==> config.mk <==
export PLATFORM = asap7
export DESIGN_NAME = fft_mag_scheduler
export DESIGN_NICKNAME = d
export VERILOG_FILES = /design/src/rtl/fft_mag_pkg.sv /design/src/rtl/fft_mag_sq_unit.sv /design/src/rtl/fft_mag_scheduler.sv
export SDC_FILE = /design/constraint.sdc
export NUM_CORES = 1
export LEC_CHECK = 0
export CORE_ASPECT_RATIO = 1.75
export CORE_UTILIZATION = 25
export CORNER = BC
export DETAILED_ROUTE_END_ITERATION = 6
export DONT_BUFFER_PORTS = 1
export SLEW_MARGIN = 20
export SYNTH_ARGS = -nofsm -noshare
export SYNTH_HDL_FRONTEND = slang
export SYNTH_SLANG_ARGS = --single-unit
==> constraint.sdc <==
# times in ps, capacitances in fF
create_clock -name clk -period 480 [get_ports clk]
set_input_delay 72 -clock clk [delete_from_list [all_inputs] [get_ports clk]]
set_output_delay 72 -clock clk [all_outputs]
set_load 5 [all_outputs]
==> src/rtl/fft_mag_pkg.sv <==
// rtl/fft_mag_pkg.sv - shared types, constants and result selection for the FFT magnitude scheduler
package fft_mag_pkg;

    typedef enum logic [1:0] {
        IDLE  = 2'd0,
        ISSUE = 2'd1,
        DRAIN = 2'd2,
        HOLD  = 2'd3
    } state_t;

    localparam int PIPE_DEPTH = 2;
    localparam int BYTE_W     = 8;

    // With MAG_SAT_EN the result clamps to all-ones of out_w bits; otherwise the caller truncates.
    function automatic logic [15:0] mag_select(input logic [15:0] s, input int out_w);
`ifdef MAG_SAT_EN
        if (32'(s) >= (32'd1 << out_w)) begin
            return 16'hFFFF >> (16 - out_w);
        end
`endif
        return s;
    endfunction

endpackage

==> src/rtl/fft_mag_sq_unit.sv <==
// rtl/fft_mag_sq_unit.sv - shared 2-stage squarer/adder/shift datapath with valid and slot sideband
module fft_mag_sq_unit
    import fft_mag_pkg::*;
#(
    parameter int SCALE_SHIFT = 0,
    parameter int SLOT_W      = 2
) (
    input  logic              clk,
    input  logic              rst_n,
    input  logic              issue_valid,
    input  logic [SLOT_W-1:0] issue_slot,
    input  logic [BYTE_W-1:0] issue_real,
    input  logic [BYTE_W-1:0] issue_imag,
    output logic              res_valid,
    output logic [SLOT_W-1:0] res_slot,
    output logic [15:0]       res_val
);

    logic signed [15:0] r_ext, i_ext, rr, ii;
    logic               s1_valid;
    logic [SLOT_W-1:0]  s1_slot;
    logic [14:0]        s1_rr, s1_ii;
    logic [15:0]        sum;
    logic               unused_sign;

    assign r_ext = {{8{issue_real[BYTE_W-1]}}, issue_real};
    assign i_ext = {{8{issue_imag[BYTE_W-1]}}, issue_imag};
    assign rr    = r_ext * r_ext;
    assign ii    = i_ext * i_ext;
    // A square of a signed byte never exceeds 16384, so bit 15 is always zero.
    assign unused_sign = rr[15] ^ ii[15];
    assign sum   = {1'b0, s1_rr} + {1'b0, s1_ii};

    always_ff @(posedge clk or negedge rst_n) begin
        if (!rst_n) begin
            s1_valid  <= 1'b0;
            s1_slot   <= '0;
            s1_rr     <= '0;
            s1_ii     <= '0;
            res_valid <= 1'b0;
            res_slot  <= '0;
            res_val   <= '0;
        end else begin
            s1_valid  <= issue_valid;
            s1_slot   <= issue_slot;
            s1_rr     <= rr[14:0];
            s1_ii     <= ii[14:0];
            res_valid <= s1_valid;
            res_slot  <= s1_slot;
            res_val   <= sum >> SCALE_SHIFT;
        end
    end

endmodule

==> src/rtl/fft_mag_scheduler.sv <==
// rtl/fft_mag_scheduler.sv - frame scheduler feeding one shared magnitude datapath; optional MAG_SAT_EN
module fft_mag_scheduler
    import fft_mag_pkg::*;
#(
    parameter int NUM_BINS    = 4,
    parameter int IN_W        = 16,
    parameter int OUT_W       = 8,
    parameter int SCALE_SHIFT = 0,
    parameter int CNT_W       = 8
) (
    input  logic                     clk,
    input  logic                     rst_n,
    input  logic                     in_valid,
    output logic                     in_ready,
    input  logic [NUM_BINS*IN_W-1:0] in_real,
    input  logic [NUM_BINS*IN_W-1:0] in_imag,
    output logic                     out_valid,
    input  logic                     out_ready,
    output logic [NUM_BINS*OUT_W-1:0] out_mag,
    output logic                     busy,
    output logic [CNT_W-1:0]         frame_cnt
`ifdef MAG_SAT_EN
    ,
    output logic                     sat_flag
`endif
);

    localparam int IDX_W = (NUM_BINS > 1) ? $clog2(NUM_BINS) : 1;
    localparam logic [IDX_W-1:0] LAST_IDX = IDX_W'(NUM_BINS - 1);

    state_t                     state, next_state;
    logic [IDX_W-1:0]           idx;
    logic [NUM_BINS*BYTE_W-1:0] cap_real, cap_imag;
    logic                       accept, out_fire;
    logic                       res_valid;
    logic [IDX_W-1:0]           res_slot;
    logic [15:0]                res_val, sel_val;
    logic                       unused_bits;

    assign accept   = in_valid && in_ready;
    assign out_fire = out_valid && out_ready;
    assign sel_val  = mag_select(res_val, OUT_W);
    // Only the top byte of each sample and the low OUT_W bits of the selection are consumed.
    assign unused_bits = ^{in_real, in_imag, sel_val};

    always_ff @(posedge clk or negedge rst_n) begin
        if (!rst_n) state <= IDLE;
        else        state <= next_state;
    end

    always_comb begin
        next_state = state;
        in_ready   = 1'b0;
        out_valid  = 1'b0;
        busy       = 1'b1;
        case (state)
            IDLE: begin
                in_ready = 1'b1;
                busy     = 1'b0;
                if (in_valid) next_state = ISSUE;
            end
            ISSUE: if (idx == LAST_IDX) next_state = DRAIN;
            DRAIN: if (res_valid && res_slot == LAST_IDX) next_state = HOLD;
            HOLD: begin
                out_valid = 1'b1;
                if (out_ready) next_state = IDLE;
            end
            default: next_state = IDLE;
        endcase
    end

    always_ff @(posedge clk or negedge rst_n) begin
        if (!rst_n) begin
            idx      <= '0;
            cap_real <= '0;
            cap_imag <= '0;
        end else if (accept) begin
            idx <= '0;
            for (int k = 0; k < NUM_BINS; k++) begin
                cap_real[k*BYTE_W +: BYTE_W] <= in_real[k*IN_W + IN_W - BYTE_W +: BYTE_W];
                cap_imag[k*BYTE_W +: BYTE_W] <= in_imag[k*IN_W + IN_W - BYTE_W +: BYTE_W];
            end
        end else if (state == ISSUE) begin
            idx <= idx + IDX_W'(1);
        end
    end

    fft_mag_sq_unit #(
        .SCALE_SHIFT(SCALE_SHIFT),
        .SLOT_W     (IDX_W)
    ) u_sq (
        .clk        (clk),
        .rst_n      (rst_n),
        .issue_valid(state == ISSUE),
        .issue_slot (idx),
        .issue_real (cap_real[idx*BYTE_W +: BYTE_W]),
        .issue_imag (cap_imag[idx*BYTE_W +: BYTE_W]),
        .res_valid  (res_valid),
        .res_slot   (res_slot),
        .res_val    (res_val)
    );

    always_ff @(posedge clk or negedge rst_n) begin
        if (!rst_n) begin
            out_mag   <= '0;
            frame_cnt <= '0;
        end else begin
            if (res_valid) out_mag[res_slot*OUT_W +: OUT_W] <= sel_val[OUT_W-1:0];
            if (out_fire)  frame_cnt <= frame_cnt + CNT_W'(1);
        end
    end

`ifdef MAG_SAT_EN
    always_ff @(posedge clk or negedge rst_n) begin
        if (!rst_n)                                                sat_flag <= 1'b0;
        else if (accept)                                           sat_flag <= 1'b0;
        else if (res_valid && (32'(res_val) >= (32'd1 << OUT_W)))  sat_flag <= 1'b1;
    end
`endif

endmodule

==> results of run 1 <==
logic make-up after synthesis:
family                     share of synthesized area, %
buffers and inverters                              7.85
and+or+nand+nor                                    16.6
xor gates and xnor gates                           4.95
other                                            0.0456
AOI/OAI and AO/OA                                  18.3
DFF                                                50.6
adders and majority gates                          1.63
routing by layer:
metal  up-vias  global-route usage (%)  wire length [µm]  part of all wire, %
M1        2089                       -                 -                    -
M2        3013                    8.59               606                   35
M3         202                    9.95               892                   52
M4          67                    2.08               125                  7.3
M5           0                    2.20                87                  5.1
M6           0                       0                 0                    0
M7           -                       0                 0                    0
metrics by stage:
| step | instances | instance area (µm²) | power [mW] |
|---|---|---|---|
| after floorplan | 755 | 101 | 2.15 |
| after global placement | 913 | 104 | 2.18 |
| after detailed placement | 913 | 104 | 2.19 |
| after CTS | 945 | 112 | 2.79 |
| after global routing | 947 | 112 | 2.89 |
| final | 947 | 112 | 2.78 |
sequential cells by signal, indices dropped and copies added (netlist names):
name / cells
cap_real: 28
u_sq.res_slot: 2
u_sq.res_valid: 1
u_sq.s1_valid: 1
u_sq.res_val: 8
out_mag: 32
u_sq.s1_rr: 7
idx: 2
cap_imag: 28
u_sq.s1_slot: 2
frame_cnt: 8
state: 2
u_sq.s1_ii: 7
what timing repair did:
| item | CTS | global route |
|---|---|---|
| endpoints found under the hold margin | 0 | 9 |
| hold buffers | 0 | 1 |
| resized for setup | 0 | 0 |
cell usage after synthesis, types with 3 or more instances:
| library cell | n |
|---|---|
| DFFASRHQNx1 | 128 |
| INVx1 | 83 |
| AO21x1 | 72 |
| NAND2x1 | 59 |
| NOR2x1 | 59 |
| OA21x2 | 36 |
| OA211x2 | 24 |
| BUFx2 | 21 |
| AND2x2 | 17 |
| OR2x2 | 14 |
| XNOR2x2 | 13 |
| AND3x1 | 12 |
| OAI21x1 | 10 |
| XOR2x2 | 10 |
| FAx1 | 7 |
| AO211x2 | 6 |
| BUFx3 | 6 |
| BUFx6f | 6 |
| AO32x1 | 5 |
| XNOR2x1 | 5 |
| AOI21x1 | 4 |
| AND2x4 | 3 |
| AND4x1 | 3 |
| AOI211x1 | 3 |
| NAND2x2 | 3 |
critical path, stage by stage (launching register included):
cell         delay, ps
DFFASRHQNx1         41
BUFx6f              21
OA211x2             36
AO21x1              40
AND2x2              30
XNOR2x1             18
AO32x1              25
AOI21x1             13
FAx1                51
FAx1                29
XOR2x2              30
XNOR2x2             22
XNOR2x1             18
XNOR2x1             16
where the power goes:
part,switching (mW),total [mW],internal [mW]
logic,0.699,1.34,0.645
clock network,0.214,0.596,0.382
registers,0.145,0.840,0.696
final cells by class:
| class | count | share of cell area [%] |
|---|---|---|
| clock buffer | 21 | 5.46 |
| tie | 128 | 4.99 |
| sequential | 128 | 43.2 |
| clock inverter | 11 | 1.53 |
| timing repair buffer | 7 | 0.948 |
| multi-input combinational | 377 | 35.5 |
| inverter | 85 | 3.42 |
| tap | 190 | 4.94 |
final timing paths:
check / slack [ps] / start / cells past startpoint / end
max reg2reg: 49 / idx[0] / 13 / u_sq.s1_ii[7]
max in group asynchronous: 372 / rst_n / 1 / out_mag[6]
min: 10 / in_real[45] / 1 / cap_real[21]
min in group asynchronous: 11 / rst_n / 1 / cap_imag[6]
min reg2reg: 27 / u_sq.s1_slot[0] / 1 / u_sq.res_slot[0]
max: 49 / idx[0] / 13 / u_sq.s1_ii[7]
==> out/qor.yml, run 1 <==
status: "finished clean"
synthTopCellsByArea: "DFFASRHQNx1 51%, AO21x1 6.6%, NAND2x1 5.4%, NOR2x1 5.4%, OA21x2 3.8%"
hold_viol: 0
grt_overflow: 0
synth_warnings: 1
tns_ps: 0
peakVddDrop_mv: 4.86
slew_violations: 0
critical_path_class: "reg2reg"
worst_hold_path_type: "in2reg"
maxSlewHeadroom_pct: 8.67
grt_max_degree: 129
vias_per_cell: 5.67
dp_hpwl_um: 1250
ant_nets: 0
die_x_um: 16.8
crit_required_ps: 521
clock_latency_ps: 62
layout_setup_ws_ps: 48.6
fp.coreArea_um2: 378
syn_to_final_growth_pct: 17.1
min_period_ps: 431
gp_congestion: 0.529
postCtsSetupBuffers: 0
drt-total-wl_um: 1710
yosys.area.top_type: "DFFASRHQNx1"
end_kind: "register"
fin_skew_ps: 9.48
clk_pin_slew_ps: 11
drc: 0
start_util_pct: 25.3
setup_violations: 0
synth_top_area_share_pct: 50.6
cellPowerDensity_nw_per_um2: 24800
ctsRootBufferMaster: "BUFx8"
cp_max_fo: 30
avgSynthCellArea_um2: 0.153
yosys_register_bits: 128
cts_inserted_buffers: 17
worstPathArrival_ps: 472
post_drt_wl_per_cell_um: 1.81
grt_usage_pct: 4.67
layout.cells.most_common_list: "128 x DFFASRHQNx1, 128 x TIEHIx1, 83 x INVx1"
synth.distinct_cells: 38
p_leak_nw: 53.9
fin_nets: 883
ys.flop_type: "DFFASRHQNx1"
clockBufferDepth: 2
cp-start-kind: "register"
portBuffers: 0
rsz0062_at_grt: "false"
postSynth.asyncResetShare_pct: 100
dieArea_um2: 469
num_antenna_cells: 0
ios: 175
worst_pin_slew_ps: 292
seq_area_um2: 48.5
drive_gt1_share_pct: 22.7
vias: 5371
cap_violations: 0
cts_max_level: 4
max_clock_freq_mhz: 2320
fin_crit_sh_pct: 89.9
grt_pass1_vias: 5221
final_core_util_pct: 29.7
multiInputGateArea_um2: 39.8
num_rows: 95
first_iter_violations: 92
grt_pass1_wl_um: 2690
cts_tree: "done"
die_h_um: 27.9
whs_ps: 9.98
drtPass1Iterations: 2
synth_cells: 628
clock-sinks: 128
place_ws_ps: 58.1
seq_area_frac_synth_pct: 50.6
fill_cells: 1677
syn_area_um2: 95.8
Power figures use the tool's default switching activity.
==> run 2, diff against run 1 <==
==> constraint.sdc (replaced) <==
# times in ps, capacitances in fF
create_clock -name clk -period 351 [get_ports clk]
set_input_delay 17.55 -clock clk [delete_from_list [all_inputs] [get_ports clk]]
set_output_delay 17.55 -clock clk [all_outputs]
set_load 5 [all_outputs]
==> run 2 against run 1 <==
The run now ends with setup timing unresolved. Clock-buffer cell count unchanged. Core utilization increased by 6.0 points. Combinational power up 80%.
==> out/qor.yml, run 2 (synthesis results as in run 1) <==
share_comb_of_total_power_pct: 55.3  # +6.9 points
drive_gt1_share_pct: 45.0  # +22 points
hold_viol: 0  # unchanged
switchingPower_mw: 1.58  # +49%
total_power_mw: 4.36  # +57%
start_util_pct: 25.3  # unchanged
end_kind: "register"
drtPass1Iterations: 3  # +1
dp_hpwl_um: 1300  # +4.0%
grt_usage_pct: 5.24  # +0.56 points
violations: "setup timing"
first_iter_violations: 54  # -41%
internal_power_mw: 2.78  # +61%
clock_latency_ps: 60  # -2 ps
vias_per_cell: 5.36  # -5.4%
num_antenna_cells: 0  # unchanged
p_leak_nw: 68.4  # +27%
clock-sinks: 128  # unchanged
cts_inserted_buffers: 17  # unchanged
die_h_um: 27.9  # unchanged
worst_hold_path_type: "in2async"
gp_congestion: 0.531  # +0.40%
portBuffers: 0  # unchanged
top_regs: "out_mag (32), cap_imag (28), cap_real (28)"
vias: 6715  # +25%
setup_violations: 3  # +3
netSwitchingFraction_pct: 36.2  # -1.8 points
num_rows: 95  # unchanged
fin_cells: 1252  # +32%
fill_cells: 1644  # -2.0%
clockBufferDepth: 2  # unchanged
fp.coreArea_um2: 378  # unchanged
layout.cells.most_common_list: "262 x BUFx2, 128 x DFFASRHQNx1, 128 x TIEHIx1"
final_core_util_pct: 35.7  # +6.0 points
post_drt_wl_per_cell_um: 1.61  # -11%
worst_pin_slew_ps: 233  # -59.6 ps
maxSlewHeadroom_pct: 27.3  # +19 points
largest_register_ffs: 32  # unchanged
path_delay_family: "XOR/XNOR gates"
ant_nets: 0  # unchanged
cts_tree: "done"
place_ws_ps: -17.3  # -75.4 ps
grt_pass1_wl_um: 3070  # +14%
drc: 0  # unchanged
dpl_cell_area_um2: 107  # +3.4%
dieArea_um2: 469  # unchanged
critical_path_class: "reg2reg"
path_cells: "BUFx6f -> BUFx4f -> OR2x2 -> OAI21x1 -> AO21x1 -> AND2x2 -> XNOR2x2 -> AO21x1 -> FAx1 -> FAx1 -> XOR2x2 -> XNOR2x2 -> XNOR2x1 -> XNOR2x1"
grt_overflow: 0  # unchanged
min_period_ps: 374  # -57.4 ps
crit_required_ps: 394  # -127 ps
regMostFlops: "out_mag"
slowest_stage: "FAx1"
slowest_delay_ps: 48  # -3 ps
grt_max_degree: 76  # -41%
seqPwrFrac_pct: 26.5  # -3.7 points
slew_violations: 0  # unchanged
rsz0062_at_grt: "true"
pwr-share-clk_pct: 18.2  # -3.2 points
mostFrequentLayoutCell: "BUFx2"
worstPathArrival_ps: 417  # -55 ps
cellPowerDensity_nw_per_um2: 32300  # +31%
cap_violations: 0  # unchanged
cts_max_level: 4  # unchanged
fin_skew_ps: 5.90  # -3.58 ps
numPlacedInstances: 952  # +4.3%
max_clock_freq_mhz: 2670  # +15%
drt-total-wl_um: 2010  # +17%
ctsRootBufferMaster: "BUFx8"
peakVddDrop_mv: 7.86  # +62%
cp_num_buf_inv: 2  # +1
status: "finished, violations left"
ios: 175  # unchanged
clk_pin_slew_ps: 10  # -2 ps
fin_nets: 1189  # +35%
design_area_um2: 135  # +20%
grt_pass1_vias: 6307  # +21%
layout_setup_ws_ps: -23.0  # -71.6 ps
cp-start-kind: "register"
fin_crit_sh_pct: 107  # +17 points
die_x_um: 16.8  # unchanged
cp_max_fo: 17  # -43%
syn_to_final_growth_pct: 40.7
-- run 2: power groups by stage --
| stage | registers, mW | logic [mW] | clock network (mW) |
|---|---|---|---|
| final | 1.15 | 2.41 | 0.795 |
| after floorplan | 1.13 | 1.80 | 0 |
| after global routing | 1.17 | 2.52 | 0.827 |
| after CTS | 1.16 | 2.34 | 0.809 |
| after global placement | 1.16 | 2.03 | 0 |
| after detailed placement | 1.16 | 2.05 | 0 |
-- run 2: repair_timing --
| item | 4_1_cts | 5_1_grt |
|---|---|---|
| pin swaps | 3 | 2 |
| hold endpoints to repair | 190 | 32 |
| setup endpoints to repair | 2 | 2 |
| cloned | 0 | 1 |
| setup buffers | 1 | 4 |
| hold buffers | 200 | 63 |
-- run 2: area by class of cell --
type	count	area (µm²)	share of cell area (%)
clock buffers	21	6.12	4.54
clock inverters	10	1.09	0.811
inverters	85	3.83	2.84
multi-input cells	377	39.9	29.6
flip-flops and latches	128	48.5	36.0
well taps	190	5.54	4.11
tie cells	128	5.60	4.15
repair buffers	313	24.2	18.0
-- run 2: metal layers --
metal | up-vias | track usage (%) | routed length [µm]
M7 | - | 0 | 0
M6 | 0 | 0 | 0
M5 | 0 | 1.67 | 59
M4 | 54 | 1.71 | 119
M3 | 252 | 11.8 | 1110
M2 | 3710 | 10.1 | 724
M1 | 2699 | - | -
-- run 2: final timing paths --
check,start,cells after the start,slack (ps),endpoint
max in group asynchronous,rst_n,5,232,cap_real[19]
worst max-delay path,idx[0],14,-23,u_sq.s1_ii[7]
min in group clk,in_real[29],5,5,cap_real[13]
worst min-delay path,rst_n,4,5,out_mag[23]
worst min register to register,u_sq.s1_slot[1],1,28,u_sq.res_slot[1]
worst max register to register,idx[0],14,-23,u_sq.s1_ii[7]
-- run 2: tightest hold or removal path: cells and delay by family --
family	cells	cell delay (ps)
buffers and inverters	4	53
-- run 2: stage by stage --
stage / hold WS [ps] / setup TNS, ps
6_report: 4.71 / -29.2
5_1_grt: 3.52 / -62.8
4_1_cts: -24.0 / -19.1
3_5_place_dp: 8.50 / -17.3
3_3_place_gp: 8.81 / -13.0
2_1_floorplan: 0.647 / -25.1
==> run 3, diff against run 2 <==
--- a/config.mk
+++ b/config.mk
@@ -5,11 +5,14 @@
 export SDC_FILE = /design/constraint.sdc
 export NUM_CORES = 1
 export LEC_CHECK = 0
+export CELL_PAD_IN_SITES_DETAIL_PLACEMENT = 1
+export CELL_PAD_IN_SITES_GLOBAL_PLACEMENT = 1
 export CORE_ASPECT_RATIO = 1.75
 export CORE_UTILIZATION = 25
 export CORNER = BC
 export DETAILED_ROUTE_END_ITERATION = 6
 export DONT_BUFFER_PORTS = 1
+export PLACE_DENSITY_LB_ADDON = 0.1
 export SLEW_MARGIN = 20
 export SYNTH_ARGS = -nofsm -noshare
 export SYNTH_HDL_FRONTEND = slang
==> run 3 against run 2 <==
The run still ends with setup timing unresolved. Final cell count decreased by 0.88%. Sequential share of layout area increased by 0.31 points. Combinational power decreased by 3%. Clock skew increased by 1.9 ps.
==> out/qor.yml, run 3 (synthesis results as in run 1) <==
pwr-share-clk_pct: 18.6  # +0.4 points
portBuffers: 0  # unchanged
rr_endpoint: "u_sq.s1_ii[7]"
drc: 0  # unchanged
top_regs: "out_mag (32), cap_imag (28), cap_real (28)"
peakVddDrop_mv: 7.46  # -5.1%
largest_register_ffs: 32  # unchanged
clk_pin_slew_ps: 11  # about the same
num_antenna_cells: 0  # unchanged
layout_setup_ws_ps: -24.5  # -1.47 ps
p_leak_nw: 67.8  # -0.85%
seq_area_um2: 48.5  # unchanged
clockBufferDepth: 2  # unchanged
critical_path_class: "reg2reg"
cts_inserted_buffers: 17  # unchanged
dp_hpwl_um: 1400  # +7.9%
grt_overflow: 0  # unchanged
dr_wl_m3_um: 1210  # +9.6%
gp_congestion: 0.536  # +1.0%
dieArea_um2: 469  # unchanged
hold_viol: 0  # unchanged
setup_violations: 2  # -1
grt_pass1_vias: 6651  # +5.5%
worstPathArrival_ps: 419  # +2 ps
startpoint: "idx[0]"
maxSlewHeadroom_pct: 52.5  # +25 points
cap_violations: 0  # unchanged
fill_cells: 2171  # +32%
clock-sinks: 128  # unchanged
ios: 175  # unchanged
start_util_pct: 25.3  # unchanged
num_rows: 95  # unchanged
end_kind: "register"
netSwitchingFraction_pct: 36.7  # +0.51 points
share_comb_of_total_power_pct: 54.4  # -0.9 points
worst_hold_path_type: "in2reg"
cts_max_level: 4  # unchanged
ctsRootBufferMaster: "BUFx8"
die_h_um: 27.9  # unchanged
regMostFlops: "out_mag"
r2r_slack_ps: -25  # about the same
switchingPower_mw: 1.57  # -0.51%
clock_latency_ps: 63  # +2 ps
max_clock_freq_mhz: 2660  # -0.39%
cp-start-kind: "register"
cellPowerDensity_nw_per_um2: 32000  # -1.1%
dpl_cell_area_um2: 107  # -0.65%
worst_pin_slew_ps: 152  # -80.6 ps
violations: "setup timing"
min_path_cells: 5
internal_power_mw: 2.70  # -2.7%
vias_per_cell: 5.45  # +1.7%
drt-total-wl_um: 2210  # +9.7%
fin_skew_ps: 7.85  # +1.95 ps
fin_nets: 1177  # -1.0%
crit_end: "u_sq.s1_ii[7]"
drive_gt1_share_pct: 44.3  # -0.67 points
grt_max_degree: 74  # -2.6%
syn_to_final_growth_pct: 39.5
multiInputGateArea_um2: 39.9  # +0.11%
drtPass1Iterations: 3  # unchanged
grt_pass1_wl_um: 3410  # +11%
ff2ff_path_depth: 14  # unchanged
place_ws_ps: -21.0  # -3.67 ps
ant_nets: 0  # unchanged
wl_m2_um: 804  # +11%
die_x_um: 16.8  # unchanged
fp.coreArea_um2: 378  # unchanged
cp_max_fo: 16  # -1
fin_crit_sh_pct: 107  # +0.42 points
crit_required_ps: 394  # about the same
top_layer_used: "M5"
mostFrequentLayoutCell: "BUFx2"
numPlacedInstances: 944  # -0.84%
layout.cells.most_common_list: "260 x BUFx2, 128 x DFFASRHQNx1, 128 x TIEHIx1"
min_period_ps: 376  # +1.47 ps
post_drt_wl_per_cell_um: 1.78  # +11%
vias: 6768  # +0.79%
slew_violations: 0  # unchanged
wl_m4_um: 130  # +9.2%
total_power_mw: 4.28  # -1.9%
rr_startpoint: "idx[0]"
grt_usage_pct: 5.80  # +0.57 points
seqPwrFrac_pct: 27.0  # +0.5 points
rsz0062_at_grt: "true"
status: "finished, violations left"
fin_cells: 1241  # -0.88%
first_iter_violations: 120  # +120%
design_area_um2: 134  # -0.84%
cts_tree: "done"
==> run 3: changes by cell type in the layout (fill, tap and decap cells not counted), sizes merged <==
cell and delta:
CKINVDC -1, INV +2, BUF -12
==> run 3: cell type report <==
type,instances,area share [%]
flip-flops and latches,128,36.3
clock inverters,11,0.709
tie cells,128,4.19
well taps,190,4.14
inverters,85,2.87
multi-input cells,377,29.9
repair buffers,301,17.4
clock buffers,21,4.54
==> run 3: worst min path at each step <==
stage           startpoint      endpoint  slack, ps
3_3_place_gp         rst_n    out_mag[9]          9
5_1_grt        in_imag[40]  cap_imag[16]          2
6_report       in_imag[40]  cap_imag[16]          4
3_5_place_dp         rst_n  frame_cnt[3]          9
2_1_floorplan        rst_n   cap_imag[0]        0.6
4_1_cts        in_imag[13]   cap_imag[5]        -26
==> run 3: power by group through the flow <==
stage | combinational, mW | clock, mW | sequential [mW]
2_1_floorplan | 1.80 | 0 | 1.13
3_3_place_gp | 1.99 | 0 | 1.17
3_5_place_dp | 2.00 | 0 | 1.17
4_1_cts | 2.30 | 0.813 | 1.16
5_1_grt | 2.44 | 0.833 | 1.17
6_report | 2.33 | 0.795 | 1.15
==> run 3: metal layers <==
layer  up-vias  global-route usage (%)
M7           -                       0
M5           0                    1.73
M4          51                    2.01
M1        2676                       -
M3         245                    13.0
M6           0                       0
M2        3796                    11.4
==> run 3: repair_timing <==
action / in CTS / in global routing
pin swaps: 5 / 1
endpoints found under the setup margin: 2 / 3
setup buffers: 2 / 1
endpoints found under the hold margin: 191 / 32
hold buffers: 198 / 64
==> run 3: through the flow <==
| step | setup TNS [ps] | hold WS (ps) | utilization, % |
|---|---|---|---|
| after global placement | -23.0 | 8.60 | 28.2 |
| after floorplan | -25.1 | 0.647 | - |
| after detailed placement | -24.4 | 8.69 | 28.2 |
| after CTS | -34.1 | -25.7 | 34.0 |
| final | -33.9 | 3.96 | 35.4 |
| after global routing | -64.3 | 1.68 | 35.4 |
==> run 3: worst max-delay path: stages, from the launching register on <==
cell and delay, ps:
DFFASRHQNx1 45, BUFx6f 20, BUFx6f 22, NAND2x1 7, OA211x2 20, AO21x1 14, AND2x2 19, XNOR2x2 25
AO21x1 19, FAx1 47, FAx1 24, XOR2x2 29, XNOR2x2 21, XNOR2x1 17, XNOR2x1 16
